This design was run with a modified .lib file in place of the original IHP SG13G2 PDK's. Gate delays, capacitances and power were changed (see the excerpt below), so these are not the results of the original IHP SG13G2. The PDK's .lef, .gds and wire RC files are unchanged.

$ cat src/rtl/captura_operandos_ascii.sv
// Captures an ASCII expression "XX+YY=" (or terminated by CR) from a character
// stream and presents both operands as tens/units ASCII digit pairs.
// Ports:
//   clk, rst_n          clock, asynchronous active-low reset
//   char_in, char_valid incoming ASCII character and its one-cycle strobe
//   char_ready          block can accept a character (low while holding a result)
//   AD_A, AU_A          operand A tens/units ASCII digits
//   AD_B, AU_B          operand B tens/units ASCII digits
//   operands_valid      operand outputs hold a complete expression
//   operands_ack        downstream consumed the operands
//   error               one-cycle pulse when an illegal character is rejected
module captura_operandos_ascii #(
    parameter logic [6:0] SEP_CHAR = 7'h2B,
    parameter logic [6:0] END_CHAR = 7'h3D,
    parameter logic [6:0] ESC_CHAR = 7'h1B
) (
    input  logic       clk,
    input  logic       rst_n,
    input  logic [6:0] char_in,
    input  logic       char_valid,
    output logic       char_ready,
    output logic [6:0] AD_A,
    output logic [6:0] AU_A,
    output logic [6:0] AD_B,
    output logic [6:0] AU_B,
    output logic       operands_valid,
    input  logic       operands_ack,
    output logic       error
);

    localparam int unsigned CHAR_W = 7;
    localparam logic [CHAR_W-1:0] ASCII_ZERO  = 7'h30;
    localparam logic [CHAR_W-1:0] ASCII_NINE  = 7'h39;
    localparam logic [CHAR_W-1:0] ASCII_CR    = 7'h0D;
    localparam logic [CHAR_W-1:0] ASCII_SPACE = 7'h20;

    typedef enum logic [2:0] {
        S_A1, S_A2, S_SEP, S_B1, S_B2, S_END, S_DONE
    } state_t;

    state_t            state, state_nx;
    logic [CHAR_W-1:0] hold, hold_nx;
    logic [CHAR_W-1:0] ad_a_nx, au_a_nx, ad_b_nx, au_b_nx;
    logic              valid_nx, ready_nx, error_nx;
    logic              accept, is_digit, is_term, do_clear, do_err;

    assign accept   = char_valid && char_ready;
    assign is_digit = (char_in >= ASCII_ZERO) && (char_in <= ASCII_NINE);
    assign is_term  = (char_in == END_CHAR) || (char_in == ASCII_CR);

    // Next-state and next-output computation for all registered outputs.
    always_comb begin
        state_nx = state;
        hold_nx  = hold;
        ad_a_nx  = AD_A;
        au_a_nx  = AU_A;
        ad_b_nx  = AD_B;
        au_b_nx  = AU_B;
        do_clear = 1'b0;
        do_err   = 1'b0;

        if (state == S_DONE) begin
            // Characters are blocked here; only the ack moves us on.
            if (operands_ack) state_nx = S_A1;
        end else if (accept) begin
            if (char_in == ESC_CHAR) begin
                do_clear = 1'b1;
            end else if (char_in != ASCII_SPACE) begin
                unique case (state)
                    S_A1: begin
                        if (is_digit) begin
                            hold_nx  = char_in;
                            state_nx = S_A2;
                        end else do_err = 1'b1;
                    end
                    S_A2: begin
                        if (is_digit) begin
                            ad_a_nx  = hold;
                            au_a_nx  = char_in;
                            state_nx = S_SEP;
                        end else if (char_in == SEP_CHAR) begin
                            ad_a_nx  = ASCII_ZERO;
                            au_a_nx  = hold;
                            state_nx = S_B1;
                        end else do_err = 1'b1;
                    end
                    S_SEP: begin
                        if (char_in == SEP_CHAR) state_nx = S_B1;
                        else do_err = 1'b1;
                    end
                    S_B1: begin
                        if (is_digit) begin
                            hold_nx  = char_in;
                            state_nx = S_B2;
                        end else do_err = 1'b1;
                    end
                    S_B2: begin
                        if (is_digit) begin
                            ad_b_nx  = hold;
                            au_b_nx  = char_in;
                            state_nx = S_END;
                        end else if (is_term) begin
                            ad_b_nx  = ASCII_ZERO;
                            au_b_nx  = hold;
                            state_nx = S_DONE;
                        end else do_err = 1'b1;
                    end
                    S_END: begin
                        if (is_term) state_nx = S_DONE;
                        else do_err = 1'b1;
                    end
                    default: do_err = 1'b1;
                endcase
            end
        end

        // Error and ESC share the same clear; only error raises the pulse.
        if (do_clear || do_err) begin
            state_nx = S_A1;
            hold_nx  = ASCII_ZERO;
            ad_a_nx  = ASCII_ZERO;
            au_a_nx  = ASCII_ZERO;
            ad_b_nx  = ASCII_ZERO;
            au_b_nx  = ASCII_ZERO;
        end

        error_nx = do_err;
        valid_nx = (state_nx == S_DONE);
        ready_nx = (state_nx != S_DONE);
    end

    // State and output registers.
    always_ff @(posedge clk or negedge rst_n) begin
        if (!rst_n) begin
            state          <= S_A1;
            hold           <= ASCII_ZERO;
            AD_A           <= ASCII_ZERO;
            AU_A           <= ASCII_ZERO;
            AD_B           <= ASCII_ZERO;
            AU_B           <= ASCII_ZERO;
            operands_valid <= 1'b0;
            char_ready     <= 1'b1;
            error          <= 1'b0;
        end else begin
            state          <= state_nx;
            hold           <= hold_nx;
            AD_A           <= ad_a_nx;
            AU_A           <= au_a_nx;
            AD_B           <= ad_b_nx;
            AU_B           <= au_b_nx;
            operands_valid <= valid_nx;
            char_ready     <= ready_nx;
            error          <= error_nx;
        end
    end

endmodule

$ cat config.mk
export PLATFORM = ihp-sg13g2
export DESIGN_NAME = captura_operandos_ascii
export DESIGN_NICKNAME = d
export VERILOG_FILES = /design/src/rtl/captura_operandos_ascii.sv
export SDC_FILE = /design/constraint.sdc
export NUM_CORES = 1
export LEC_CHECK = 0
export ABC_AREA = 0
export BUFFER_PORTS_ARGS = -buffer_cell sg13g2_buf_2
export CORE_MARGIN = 24
export CORE_UTILIZATION = 55
export DETAILED_ROUTE_END_ITERATION = 7
export HOLD_SLACK_MARGIN = 0.12
export LIB_FILES = /design/modified/sg13g2_stdcell_typ_1p20V_25C.lib
export PLACE_DENSITY_LB_ADDON = 0.15
export SKIP_LAST_GASP = 1
export SLEW_MARGIN = 20
export SYNTH_ARGS = -nofsm -noshare
export SYNTH_HDL_FRONTEND = slang
export SYNTH_SLANG_ARGS = --single-unit
export TNS_END_PERCENT = 100
$ cat constraint.sdc
create_clock -name clk -period 1.9 [get_ports clk]
set_input_delay 0.38 -clock clk [delete_from_list [all_inputs] [get_ports clk]]
set_output_delay 0.38 -clock clk [all_outputs]
set_load 0.05 [all_outputs]
$ cat ihp-sg13g2_excerpts/config.mk
# Excerpt of ihp-sg13g2/config.mk
# A value set with ?= is a default, which the design's own settings replace.
export DONT_USE_CELLS += \
sg13g2_lgcp_1 \
sg13g2_sighold \
sg13g2_slgcp_1 \
sg13g2_dfrbp_2
export MIN_ROUTING_LAYER    ?= Metal2
export MAX_ROUTING_LAYER    ?= Metal5
$ cat ihp-sg13g2_excerpts/tech.lef
# Excerpt of ihp-sg13g2/lef/sg13g2_tech.lef
LAYER Metal1
  TYPE ROUTING ;
  DIRECTION HORIZONTAL ;
  PITCH 0.42 ;
  WIDTH 0.16 ;
END Metal1
LAYER Metal2
  TYPE ROUTING ;
  DIRECTION VERTICAL ;
  PITCH 0.48 ;
  WIDTH 0.20 ;
END Metal2
LAYER Metal3
  TYPE ROUTING ;
  DIRECTION HORIZONTAL ;
  PITCH 0.42 ;
  WIDTH 0.20 ;
END Metal3
LAYER Metal4
  TYPE ROUTING ;
  DIRECTION VERTICAL ;
  PITCH 0.48 ;
  WIDTH 0.20 ;
END Metal4
LAYER Metal5
  TYPE ROUTING ;
  DIRECTION HORIZONTAL ;
  PITCH 0.42 ;
  WIDTH 0.20 ;
END Metal5
# Excerpt of ihp-sg13g2/lef/sg13g2_stdcell.lef
SITE CoreSite
  CLASS CORE ;
  SIZE 0.48 BY 3.78 ;
END CoreSite
$ cat ihp-sg13g2_excerpts/setRC.tcl
# Excerpt of ihp-sg13g2/setRC.tcl
# Resistance in kohm and capacitance in pF, per um of wire. Final timing uses extracted values instead.
set_layer_rc -layer Metal2 -resistance 2.53519E-03 -capacitance 1.69121E-04
set_layer_rc -layer Metal3 -resistance 1.54329E-03 -capacitance 1.82832E-04
set_layer_rc -layer Metal4 -resistance 6.31424E-04 -capacitance 1.66454E-04
set_layer_rc -layer Metal5 -resistance 6.84051E-04 -capacitance 8.57431E-05
set_wire_rc -signal -resistance 2.07259E-03 -capacitance 1.73072E-04
set_wire_rc -clock -resistance 2.48603E-03 -capacitance 1.44812E-04
$ cat ihp-sg13g2_excerpts/modified/cells.lib
/* modified .lib: these are not the original PDK's values */
/* An excerpt, not the whole library; the values are the modified ones that the flow read. Cells:
   for some kinds of gate, the type with the most instances after synthesis of run 1. Some cells of
   the worst setup path after layout of run 1 are included. Some of that path's arcs have their
   delay table, with only the index points near the path's slews and loads. Of an arc's conditions,
   only those that set its delay on the path are kept. The other tables are samples, cut to their
   first index points. Other cells, attributes and tables are omitted. */
/* /design/modified/sg13g2_stdcell_typ_1p20V_25C.lib (modified) */
library (sg13g2_stdcell_typ_1p20V_25C) {
  delay_model : table_lookup;
  capacitive_load_unit (1,pf);
  leakage_power_unit : "1pW";
  time_unit : "1ns";
  voltage_unit : "1V";
  nom_voltage : 1.2;
  power_lut_template (POWER_7x7ds1) {
    variable_1 : input_transition_time;
    variable_2 : total_output_net_capacitance;
  }
  lu_table_template (TIMING_DELAY_7x7ds1) {
    variable_1 : input_net_transition;
    variable_2 : total_output_net_capacitance;
  }
  power_lut_template (passive_POWER_7x1ds1) {
    variable_1 : input_transition_time;
  }
  cell (sg13g2_a21oi_2) {
    area : 14.5152;
    pin (Y) {
      direction : "output";
      function : "!((A1*A2)+B1)";
      max_capacitance : 0.6;
      timing () {
        related_pin : "A1";
        timing_sense : negative_unate;
        timing_type : combinational;
        cell_rise (TIMING_DELAY_7x7ds1) {
          index_1 ("0.174, 0.3294");
          index_2 ("0.001, 0.0468, 0.078");
          values ( \
            "0.0826468, 0.245162, 0.34001", \
            "0.0980446, 0.294275, 0.39552" \
          );
        }
      }
    }
    pin (A1) {
      direction : "input";
      capacitance : 0.00825452;
      rise_capacitance : 0.00817652;
      fall_capacitance : 0.0083325;
    }
    pin (A2) {
      direction : "input";
      capacitance : 0.008634;
      rise_capacitance : 0.00876333;
      fall_capacitance : 0.00850466;
    }
    pin (B1) {
      direction : "input";
      capacitance : 0.00800896;
      rise_capacitance : 0.00820994;
      fall_capacitance : 0.00780796;
    }
  }
  cell (sg13g2_a221oi_1) {
    area : 14.5152;
    cell_leakage_power : 143.649;
    pin (Y) {
      direction : "output";
      function : "!((A1*A2)+(B1*B2)+C1)";
      max_capacitance : 0.3;
      timing () {
        related_pin : "B1";
        timing_sense : negative_unate;
        timing_type : combinational;
        when : "(A1 * !A2 * B2 * !C1)";
        cell_rise (TIMING_DELAY_7x7ds1) {
          index_1 ("0.0186, 0.0966");
          index_2 ("0.001, 0.0234, 0.039");
          values ( \
            "0.0982987, 0.305119, 0.446801", \
            "0.125768, 0.335729, 0.478025" \
          );
        }
      }
      internal_power () {
        related_pin : "C1";
        rise_power (POWER_7x7ds1) {
          index_1 ("0.0186, 0.0966, 0.174");
          index_2 ("0.001, 0.0234, 0.039");
          values ( \
            "0.00318702, 0.00345423, 0.00345512", \
            "0.00306449, 0.00324986, 0.00327944", \
            "0.00317959, 0.00325409, 0.00322855" \
          );
        }
      }
    }
    pin (A1) {
      direction : "input";
      capacitance : 0.0042125;
      rise_capacitance : 0.00417657;
      fall_capacitance : 0.00424843;
    }
    pin (A2) {
      direction : "input";
      capacitance : 0.00426351;
      rise_capacitance : 0.00433208;
      fall_capacitance : 0.00419495;
    }
    pin (B1) {
      direction : "input";
      capacitance : 0.00415283;
      rise_capacitance : 0.00414102;
      fall_capacitance : 0.00416465;
    }
    pin (B2) {
      direction : "input";
      capacitance : 0.00428924;
      rise_capacitance : 0.00438106;
      fall_capacitance : 0.00419743;
    }
    pin (C1) {
      direction : "input";
      capacitance : 0.00405538;
      rise_capacitance : 0.00416539;
      fall_capacitance : 0.00394537;
    }
  }
  cell (sg13g2_and2_1) {
    area : 9.072;
    cell_leakage_power : 207.791;
    pin (X) {
      direction : "output";
      function : "(A*B)";
      max_capacitance : 0.3;
      timing () {
        related_pin : "A";
        timing_sense : positive_unate;
        timing_type : combinational;
        cell_rise (TIMING_DELAY_7x7ds1) {
          index_1 ("0.0186, 0.0966, 0.174");
          index_2 ("0.001, 0.0234, 0.039");
          values ( \
            "0.0556899, 0.113469, 0.150179", \
            "0.0827292, 0.141326, 0.177972", \
            "0.100473, 0.159764, 0.1966" \
          );
        }
      }
    }
    pin (A) {
      direction : "input";
      capacitance : 0.00315277;
      rise_capacitance : 0.00315502;
      fall_capacitance : 0.00315052;
    }
    pin (B) {
      direction : "input";
      capacitance : 0.00314479;
      rise_capacitance : 0.00321098;
      fall_capacitance : 0.0030786;
    }
  }
  cell (sg13g2_buf_1) {
    area : 7.2576;
    cell_leakage_power : 154.444;
    pin (X) {
      direction : "output";
      function : "A";
      max_capacitance : 0.3;
      timing () {
        related_pin : "A";
        timing_sense : positive_unate;
        timing_type : combinational;
        cell_rise (TIMING_DELAY_7x7ds1) {
          index_1 ("0.174, 0.3294");
          index_2 ("0.0234, 0.039");
          values ( \
            "0.153701, 0.192909", \
            "0.182434, 0.221567" \
          );
        }
      }
    }
    pin (A) {
      direction : "input";
      capacitance : 0.0024671;
      rise_capacitance : 0.00249908;
      fall_capacitance : 0.00243511;
    }
  }
  cell (sg13g2_buf_2) {
    area : 9.072;
    pin (X) {
      direction : "output";
      function : "A";
      max_capacitance : 0.6;
      timing () {
        related_pin : "A";
        timing_sense : positive_unate;
        timing_type : combinational;
        cell_fall (TIMING_DELAY_7x7ds1) {
          index_1 ("0.0186, 0.0966");
          index_2 ("0.001, 0.0468");
          values ( \
            "0.0549429, 0.110311", \
            "0.0875958, 0.144134" \
          );
        }
      }
    }
    pin (A) {
      direction : "input";
      capacitance : 0.00285499;
      rise_capacitance : 0.00290267;
      fall_capacitance : 0.00280732;
    }
  }
  cell (sg13g2_dfrbpq_1) {
    area : 48.9888;
    cell_leakage_power : 587.093;
    pin (Q) {
      direction : "output";
      function : "IQ";
      max_capacitance : 0.3;
      timing () {
        related_pin : "CLK";
        timing_sense : non_unate;
        timing_type : rising_edge;
        cell_rise (TIMING_DELAY_7x7ds1) {
          index_1 ("0.0186, 0.0966, 0.174");
          index_2 ("0.001, 0.0234");
          values ( \
            "0.142244, 0.201616", \
            "0.176434, 0.236329", \
            "0.199792, 0.259578" \
          );
        }
      }
    }
    pin (CLK) {
      direction : "input";
      capacitance : 0.00288047;
      rise_capacitance : 0.00308812;
      fall_capacitance : 0.0026382;
      internal_power () {
        rise_power (passive_POWER_7x1ds1) {
          index_1 ("0.0186, 0.0966");
          values ( \
            "0.0114887, 0.0110869" \
          );
        }
      }
    }
    pin (D) {
      direction : "input";
      capacitance : 0.0014764;
      rise_capacitance : 0.00146591;
      fall_capacitance : 0.00148691;
    }
    pin (RESET_B) {
      direction : "input";
      capacitance : 0.00529013;
      rise_capacitance : 0.00530045;
      fall_capacitance : 0.00528152;
    }
    ff (IQ,IQN) {
      clear : "RESET_B'";
      clocked_on : "CLK";
      next_state : "D";
    }
  }
  cell (sg13g2_inv_1) {
    area : 5.4432;
    cell_leakage_power : 76.2339;
    pin (Y) {
      direction : "output";
      function : "!(A)";
      max_capacitance : 0.3;
      timing () {
        related_pin : "A";
        timing_sense : negative_unate;
        timing_type : combinational;
        cell_rise (TIMING_DELAY_7x7ds1) {
          index_1 ("0.0186, 0.0966, 0.174");
          index_2 ("0.001, 0.0234");
          values ( \
            "0.0203591, 0.0840479", \
            "0.0394351, 0.126105", \
            "0.0489647, 0.15942" \
          );
        }
      }
    }
    pin (A) {
      direction : "input";
      capacitance : 0.0031542;
      rise_capacitance : 0.00321112;
      fall_capacitance : 0.00309728;
    }
  }
  cell (sg13g2_mux2_1) {
    area : 18.144;
    cell_leakage_power : 288.217;
    pin (X) {
      direction : "output";
      function : "(!S*A0)+(S*A1)";
      max_capacitance : 0.3;
      timing () {
        related_pin : "A0";
        timing_sense : positive_unate;
        timing_type : combinational;
        cell_rise (TIMING_DELAY_7x7ds1) {
          index_1 ("0.0186, 0.0966");
          index_2 ("0.001, 0.0234");
          values ( \
            "0.0606548, 0.114873", \
            "0.08792, 0.142394" \
          );
        }
      }
    }
    pin (A0) {
      direction : "input";
      capacitance : 0.00392058;
      rise_capacitance : 0.00398044;
      fall_capacitance : 0.00386069;
    }
    pin (A1) {
      direction : "input";
      capacitance : 0.0040673;
      rise_capacitance : 0.00412693;
      fall_capacitance : 0.00400767;
    }
    pin (S) {
      direction : "input";
      capacitance : 0.00712094;
      rise_capacitance : 0.00718619;
      fall_capacitance : 0.00705568;
    }
  }
  cell (sg13g2_nand2_1) {
    area : 7.2576;
    cell_leakage_power : 98.3072;
    pin (Y) {
      direction : "output";
      function : "!(A*B)";
      max_capacitance : 0.3;
      internal_power () {
        related_pin : "B";
        rise_power (POWER_7x7ds1) {
          index_1 ("0.0186, 0.0966");
          index_2 ("0.001, 0.0234");
          values ( \
            "0.00147698, 0.00158869", \
            "0.00136147, 0.00148561" \
          );
        }
      }
    }
    pin (A) {
      direction : "input";
      capacitance : 0.00392486;
      rise_capacitance : 0.00398159;
      fall_capacitance : 0.00386814;
    }
    pin (B) {
      direction : "input";
      capacitance : 0.00405024;
      rise_capacitance : 0.0042106;
      fall_capacitance : 0.00388987;
    }
  }
  cell (sg13g2_nand4_1) {
    area : 10.8864;
    pin (Y) {
      direction : "output";
      function : "!(A*B*C*D)";
      max_capacitance : 0.3;
      timing () {
        related_pin : "C";
        timing_sense : negative_unate;
        timing_type : combinational;
        cell_fall (TIMING_DELAY_7x7ds1) {
          index_1 ("0.0186, 0.0966, 0.174");
          index_2 ("0.001, 0.0234");
          values ( \
            "0.0649356, 0.210833", \
            "0.0859688, 0.235424", \
            "0.100666, 0.256799" \
          );
        }
      }
    }
    pin (A) {
      direction : "input";
      capacitance : 0.0039046;
      rise_capacitance : 0.00394736;
      fall_capacitance : 0.00386183;
    }
    pin (B) {
      direction : "input";
      capacitance : 0.00409406;
      rise_capacitance : 0.00422549;
      fall_capacitance : 0.00396262;
    }
    pin (C) {
      direction : "input";
      capacitance : 0.00411954;
      rise_capacitance : 0.00426825;
      fall_capacitance : 0.00397082;
    }
    pin (D) {
      direction : "input";
      capacitance : 0.0040791;
      rise_capacitance : 0.00424493;
      fall_capacitance : 0.00391329;
    }
  }
  cell (sg13g2_nor2_1) {
    area : 7.2576;
    cell_leakage_power : 99.5082;
    pin (Y) {
      direction : "output";
      function : "!(A+B)";
      max_capacitance : 0.3;
      timing () {
        related_pin : "A";
        timing_sense : negative_unate;
        timing_type : combinational;
        cell_rise (TIMING_DELAY_7x7ds1) {
          index_1 ("0.0186, 0.0966, 0.174");
          index_2 ("0.001, 0.0234");
          values ( \
            "0.0268467, 0.110667", \
            "0.0419908, 0.130586", \
            "0.0502195, 0.147965" \
          );
        }
      }
    }
    pin (A) {
      direction : "input";
      capacitance : 0.00337515;
      rise_capacitance : 0.00334352;
      fall_capacitance : 0.00340679;
    }
    pin (B) {
      direction : "input";
      capacitance : 0.00324016;
      rise_capacitance : 0.00332197;
      fall_capacitance : 0.00315833;
    }
  }
  cell (sg13g2_o21ai_1) {
    area : 9.072;
    cell_leakage_power : 183.628;
    pin (Y) {
      direction : "output";
      function : "!((A1+A2)*B1)";
      max_capacitance : 0.3;
      timing () {
        related_pin : "A2";
        timing_sense : negative_unate;
        timing_type : combinational;
        cell_rise (TIMING_DELAY_7x7ds1) {
          index_1 ("0.0186, 0.0966");
          index_2 ("0.0234, 0.039");
          values ( \
            "0.157946, 0.236327", \
            "0.183954, 0.262593" \
          );
        }
      }
    }
    pin (A1) {
      direction : "input";
      capacitance : 0.00357384;
      rise_capacitance : 0.00367203;
      fall_capacitance : 0.00347566;
    }
    pin (A2) {
      direction : "input";
      capacitance : 0.00354104;
      rise_capacitance : 0.00373919;
      fall_capacitance : 0.00334288;
    }
    pin (B1) {
      direction : "input";
      capacitance : 0.00340221;
      rise_capacitance : 0.0034976;
      fall_capacitance : 0.00330682;
    }
  }
  cell (sg13g2_or2_1) {
    area : 9.072;
    cell_leakage_power : 220.598;
    pin (X) {
      direction : "output";
      function : "(A+B)";
      max_capacitance : 0.3;
      timing () {
        related_pin : "A";
        timing_sense : positive_unate;
        timing_type : combinational;
        cell_rise (TIMING_DELAY_7x7ds1) {
          index_1 ("0.0186, 0.0966");
          index_2 ("0.001, 0.0234");
          values ( \
            "0.0434024, 0.0942026", \
            "0.0720184, 0.123222" \
          );
        }
      }
    }
    pin (A) {
      direction : "input";
      capacitance : 0.00323406;
      rise_capacitance : 0.00322168;
      fall_capacitance : 0.00324643;
    }
    pin (B) {
      direction : "input";
      capacitance : 0.00300923;
      rise_capacitance : 0.00307714;
      fall_capacitance : 0.0029413;
    }
  }
  cell (sg13g2_xnor2_1) {
    area : 14.5152;
    cell_leakage_power : 297.994;
    pin (Y) {
      direction : "output";
      function : "!(A^B)";
      max_capacitance : 0.3;
      timing () {
        related_pin : "A";
        timing_sense : non_unate;
        timing_type : combinational;
        cell_rise (TIMING_DELAY_7x7ds1) {
          index_1 ("0.0186, 0.0966");
          index_2 ("0.001, 0.0234, 0.039");
          values ( \
            "0.0391652, 0.134219, 0.19897", \
            "0.0589952, 0.15738, 0.222393" \
          );
        }
      }
    }
    pin (A) {
      direction : "input";
      capacitance : 0.00657749;
      rise_capacitance : 0.00661633;
      fall_capacitance : 0.00653866;
    }
    pin (B) {
      direction : "input";
      capacitance : 0.00595332;
      rise_capacitance : 0.00597824;
      fall_capacitance : 0.0059284;
    }
  }
}
Results with the modified .lib:
; ---- Cells and area after synthesis of run 1, for the excerpt's cell types
[synth_cell_usage]
columns = cell_type, n, area_um2
row1 = a221oi_1, 44, 638.7
row2 = dfrbpq_1, 41, 2008.5
row3 = nand2_1, 24, 174.2
row4 = o21ai_1, 17, 154.2
row5 = nand4_1, 16, 174.2
row6 = inv_1, 14, 76.2
row7 = buf_1, 10, 72.6
row8 = buf_2, 6, 54.4
row9 = nor2_1, 6, 43.5
row10 = mux2_1, 4, 72.6
row11 = and2_1, 4, 36.3
row12 = a21oi_2, 2, 29.0
row13 = or2_1, 2, 18.1
row14 = xnor2_1, 1, 14.5
row15 = other types (16), 63, 809.1
row16 = all cells, 254, 4376.3

; ---- Worst setup path after layout of run 1, arc by arc
; With extracted wires. A load is pins plus wire; the timer also models wire resistance, so a delay can differ from the table's value at that load.
[layout_path_start]
kind = input port to flip-flop
port_arrival_ns = 0.3800
[layout_path_arcs]
columns = cell_type, pins, edges, input_wire_delay_ns, in_slew_ns, load_cap_pF, cell_delay_ns, out_arrival_ns
row1 = buf_2, A to X, fall to fall, 0.0000, 0.0001, 0.0336, 0.0860, 0.4660
row2 = o21ai_1, A2 to Y, fall to rise, 0.0006, 0.0567, 0.0242, 0.1746, 0.6412
row3 = nand3_1, B to Y, rise to fall, 0.0003, 0.1924, 0.0253, 0.2234, 0.8648
row4 = a21oi_2, A1 to Y, fall to rise, 0.0005, 0.1921, 0.0425, 0.2346, 1.1000
row5 = buf_1, A to X, rise to rise, 0.0009, 0.2102, 0.0310, 0.1794, 1.2802
row6 = nand4_1, C to Y, rise to fall, 0.0003, 0.1196, 0.0058, 0.1227, 1.4032
row7 = a221oi_1, B1 to Y, fall to rise, 0.0001, 0.0915, 0.0041, 0.1529, 1.5562
[layout_path_end]
arrival_time_ns = 1.5562
t_required_ns = 1.9643
slack_ns = 0.4081

Results with the modified .lib:
==> metrics.md, run 1 <==
| Metric | Value |
|---|---|
| Layout area overhead | 10.3% |
| Startpoint Class | input port |
| Syn_nets | 265 |
| Status | finished, final reports clean |
| Fraction of layout cells with a size suffix above 1 | 18.5% |
| PwrDens | 338 mW/mm^2 |
| CP max FO | 7 |
| Final setup margin | 0.408 ns |
| Chip height | 137 um |
| Via density | 7.08 |
| Largest net degree at the start of global routing | 9 |
| Row Count | 22 |
| Synth top area share | 45.9% |
| First-pass GRT wire length | 14900 um |
| Switching pwr | 0.000281 W |
| Int Power | 0.00135 W |
| Worst-Margin Slew | 0.270 ns |
| Max Clock Freq | 0.670 GHz |
| Post-CTS Hold Buffers | 0 |
| Placed insts | 309 |
| Final min period | 1.49 ns |
| Sw frac | 17.2% |
| Critical path arrival | 1.56 ns |
| Synth cell types | 30 |
| Critical path required time | 1.96 ns |
| Detailed placer's ending HPWL | 7420 um |
| Worst Hold Class | reg2reg |
| Part of the power in the clock network | 19.7% |
| Slew HR | 89.2% |
| Initial DRC count | 228 |
| Reg power frac | 74.6% |
| Commonest non-fill, non-tap cell in the layout | buf_2 |
| # diodes | 0 |
| Cell Count, Final, Fillers Out | 325 |
| Most frequent cells in the layout | buf_2 (47), a221oi_1 (44), dfrbpq_1 (41) |
| Clock skew | 0.00762 ns |
| LEAKAGE | 232 nW |
| Placer Congestion | 0.491 |
| Total number of vias | 2302 |
| Area leader, netlist | dfrbpq_1 |
| Root Buffer | buf_4 |
| CTS Buf Count | 9 |
| Critical path's slowest cell | a21oi_2 |
| Per-cell routed wire length | 28.7 um |
| Worst-path cell chain | buf_2 > o21ai_1 > nand3_1 > a21oi_2 > buf_1 > nand4_1 > a221oi_1 |
| Total power | 0.00163 W |
| Pins over their fanout limit | 0 |
| Port-buffer cells | 41 |
| Die ar. | 0.0188 mm^2 |
| GRT Overall Usage | 6.76% |
| Die W | 137 um |
| Syn avg cell area | 17.2 um^2 |
| Core area | 0.00738 mm^2 |
| Final #Nets | 331 |
| Ranking of synthesized cells by area | dfrbpq_1 (46%), a221oi_1 (15%), nand2_1 (4.0%) |
| Final period utilization | 78.5% |
| Clock latency on the worst-skew pair | 0.20 ns |
| Max Root-Sink Buffers | 2 |
| Dpl ws | 0.224 ns |
| Setup violators final | 0 |
| Crit path max-delay family | compound AO/OA/AOI/OAI gates |
| # DRC | 0 |
| Clock transition at the registers of the reported paths | 0.04 ns |
| Post_cts resized | 0 |
| Synth Register Bits | 41 |
| Slew Viols, Final | 0 |
| Post-CTS setup buffer count | 0 |
| Final Hold Fails | 0 |
| Final wirelength | 9340 um |
| CTS sink cnt | 41 |
| Vias in the first global route | 2329 |
| Peak VDD IR | 3.76 mV |
| Sequential fraction of the synthesis area | 45.9% |
| RSZ-0062 raised after global routing | no |
| CTS tree | done |
| I/O pin count | 42 |
| Comb pwr share | 5.7% |
| CP Class | in2reg |
| Yosys warnings | 1 |
| Well-tap cell count | 0 |
| Setup TNS | 0 ns |
| First-pass detailed-route iteration total | 4 |
| GRT overflow | 0 |
| CTS H-tree depth | 3 |
| CP endpoint kind | flop |
| WP buf/inv | 2 |
| Initial core utilization | 59.3% |
| Post-route ant nets | 0 |
| Max-cap viol count | 0 |
| Antenna violations before repair | 0 |
| Syn Std Cell Area | 0.00438 mm^2 |
| Post-Synthesis Cells | 254 |
| Max stage delay on crit path | 0.23 ns |
[cell type report]
cell class | count | area (um^2)
flip-flops and latches | 41 | 2010
clock inverters | 7 | 38.1
inverters | 14 | 76.2
repair buffers | 83 | 695
multi-input cells | 171 | 1880
fillers | 376 | 2560
clock buffers | 9 | 131
[cells in the mapped netlist, drive strengths merged]
| library cell | count |
|---|---|
| and4 | 2 |
| a221oi | 44 |
| and3 | 1 |
| nor3 | 5 |
| nand2 | 24 |
| dfrbpq | 41 |
| nor4 | 3 |
| mux2 | 4 |
| xor2 | 1 |
| a22oi | 2 |
| a21oi | 4 |
| o21ai | 17 |
| nand4 | 16 |
| buf | 28 |
| a21o | 6 |
| nand3 | 13 |
| nand2b | 10 |
| xnor2 | 1 |
| inv | 14 |
| nor2 | 6 |
| nor2b | 5 |
| and2 | 4 |
| or2 | 2 |
| or4 | 1 |
[path summary, 6_finish.rpt]
path / cells after the start / slack [ns] / to / start
setup / recovery: 7 / 0.41 / AD_A[5] / char_in[1]
hold / removal: 2 / 0.29 / AD_B[5] / AD_B[5]
setup reg to reg: 7 / 0.49 / AU_A[5] / state[1]
hold reg to reg: 2 / 0.29 / AD_B[5] / AD_B[5]
max in group asynchronous: 4 / 1.03 / state[1] / rst_n
min in group asynchronous: 1 / 0.37 / AU_A[5] / rst_n
[worst min-delay path, stage by stage, from the launching register on]
cell and delay, ns:
dfrbpq_1 0.17, nand2_1 0.03, a221oi_1 0.06
[metrics by stage]
step | hold WS (ns) | area, um^2 | utilization [%]
floorplan | 0.264 | 4380 | -
global placement | 0.284 | 4660 | 63.1
detailed placement | 0.282 | 4660 | 63.1
CTS | 0.295 | 4830 | 65.4
global route | 0.311 | 4830 | 65.4
finish | 0.289 | 4830 | 65.4
[state kept, by name (all words and copies together), names as in the netlist]
signal          cells
state               3
char_ready          1
error               1
AD_B                7
operands_valid      1
hold                7
AU_B                7
AU_A                7
AD_A                7
[power groups by stage]
| stage | combinational, W | clock [W] | sequential (W) |
|---|---|---|---|
| after floorplan | 0.0000525 | 0 | 0.00123 |
| after global placement | 0.0000891 | 0 | 0.00123 |
| after detailed placement | 0.0000919 | 0 | 0.00123 |
| after CTS | 0.0000921 | 0.000330 | 0.00122 |
| after global routing | 0.000102 | 0.000365 | 0.00122 |
| final | 0.0000928 | 0.000321 | 0.00122 |
[layer usage]
metal / share of wire, % / routed length, um / track usage, %
Metal5: 0.44 / 41 / 0
Metal3: 45 / 4210 / 10.8
Metal2: 48 / 4460 / 16.9
Metal4: 6.7 / 624 / 0.0708
[cells by family after synthesis]
logic type	share of synthesized area [%]
xor+xnor	0.663
flops	45.9
simple gates	19.2
compound gates	21.4
mux	1.66
buf+inv	11.2
(Power assumes the default switching activity.)
==> run 2, diff against run 1 <==
clock period = 1.4 ns   (was 1.9 ns; I/O delays follow)
Results with the modified .lib:
==> metrics.md, run 2 (synthesis gave the netlist of run 1 again) <==
| Metric | Value |
|---|---|
| CTS tree | done |
| Startpoint Class | flop |
| Routed Metal2 length | 5100 um |
| First-pass detailed-route iteration total | 4 |
| First-pass GRT wire length | 15300 um |
| Hold slack final | 0.286 ns |
| Die ar. | 0.0188 mm^2 |
| Dpl ws | -0.00369 ns |
| Most frequent cells in the layout | buf_2 (51), buf_1 (47), a221oi_1 (44) |
| Antenna violations before repair | 0 |
| Total number of vias | 2300 |
| Final setup margin | 0.114 ns |
| Critical path required time | 1.47 ns |
| Root Buffer | buf_4 |
| Initial core utilization | 59.3% |
| Well-tap cell count | 0 |
| Layout area overhead | 16.4% |
| Initial DRC count | 230 |
| Post-CTS Hold Buffers | 0 |
| Metal3 wire length | 4060 um |
| Slew Viols, Final | 0 |
| Worst-Margin Slew | 0.254 ns |
| Post-route ant nets | 0 |
| Placed insts | 333 |
| Cell Count, Final, Fillers Out | 349 |
| Fillers | 377 |
| Detailed placer's ending HPWL | 7580 um |
| Setup TNS | 0 ns |
| CTS H-tree depth | 3 |
| Fin util | 69.0% |
| Routed length on Metal4 | 257 um |
| Max Root-Sink Buffers | 2 |
| LEAKAGE | 211 nW |
| Largest net degree at the start of global routing | 9 |
| Max Clock Freq | 0.778 GHz |
| Final #Nets | 355 |
| Clock skew | 0.00602 ns |
| Core area | 0.00738 mm^2 |
| Slew HR | 89.9% |
| Per-cell routed wire length | 27.0 um |
| I/O pin count | 42 |
| Peak VDD IR | 4.30 mV |
| Post-CTS setup buffer count | 0 |
| CP Class | reg2reg |
| CTS Buf Count | 9 |
| Clock latency on the worst-skew pair | 0.21 ns |
| Post_cts resized | 0 |
| Final Hold Fails | 0 |
| Chip height | 137 um |
| GRT overflow | 0 |
| CP endpoint kind | flop |
| Critical path arrival | 1.35 ns |
| Fraction of layout cells with a size suffix above 1 | 20.6% |
| Worst Hold Class | in2reg |
| Placer Congestion | 0.473 |
| Status | finished, final reports clean |
| # DRC | 0 |
| Clock transition at the registers of the reported paths | 0.04 ns |
| Port-buffer cells | 41 |
| Setup violators final | 0 |
| Max-cap viol count | 0 |
| RSZ-0062 raised after global routing | no |
| PwrDens | 435 mW/mm^2 |
| Final period utilization | 91.8% |
| Final wirelength | 9420 um |
| Commonest non-fill, non-tap cell in the layout | buf_2 |
| CP max FO | 8 |
| Via density | 6.59 |
| Pins over their fanout limit | 0 |
| Row Count | 22 |
| GRT Overall Usage | 6.89% |
| Die W | 137 um |
| Final min period | 1.29 ns |
| # diodes | 0 |
| CTS sink cnt | 41 |
| Vias in the first global route | 2419 |
run 2: power by group:
part / switching (W) / internal [W]
registers: 0.00000388 / 0.00165
clock network: 0.000271 / 0.000156
logic: 0.000103 / 0.0000338
total: 0.000378 / 0.00184
run 2: area by class of cell:
cell class	instances	area, um^2	share of cell area (%)
clock buffers	9	131	2.56
repair buffers	107	962	18.9
multi-input cells	171	1880	36.9
flip-flops and latches	41	2010	39.4
clock inverters	7	38.1	0.748
inverters	14	76.2	1.50
run 2: worst paths after layout:
kind / start / end / slack [ns] / cells after the start
hold reg to reg: AU_B[1] / AU_B[1] / 0.29 / 2
max in group asynchronous: rst_n / hold[4] / 0.73 / 3
min in group asynchronous: rst_n / char_ready / 0.31 / 1
setup reg to reg: state[1] / AD_A[6] / 0.11 / 6
setup / recovery: state[1] / AD_A[6] / 0.11 / 6
hold / removal: char_in[0] / hold[0] / 0.29 / 3
run 2: critical path: stages, from the launching register on:
cell,delay [ns]
dfrbpq_1,0.26
nor2b_1,0.11
a21o_1,0.18
a21o_1,0.20
buf_2,0.16
o21ai_1,0.07
a221oi_1,0.16
run 2: stage by stage:
| step | power [W] | instance area (um^2) |
|---|---|---|
| after global placement | 0.00180 | 4930 |
| after floorplan | 0.00175 | 4380 |
| after CTS | 0.00223 | 5090 |
| after detailed placement | 0.00181 | 4930 |
| final | 0.00222 | 5090 |
| after global routing | 0.00228 | 5090 |
run 2: routing by layer:
layer   up-vias  global-route usage, %  part of all wire (%)
Metal3       56                   11.1                    43
Metal5        -                      0                     0
Metal4        0                 0.0944                   2.7
Metal2     1055                   17.0                    54
Metal1     1189                      -                     -
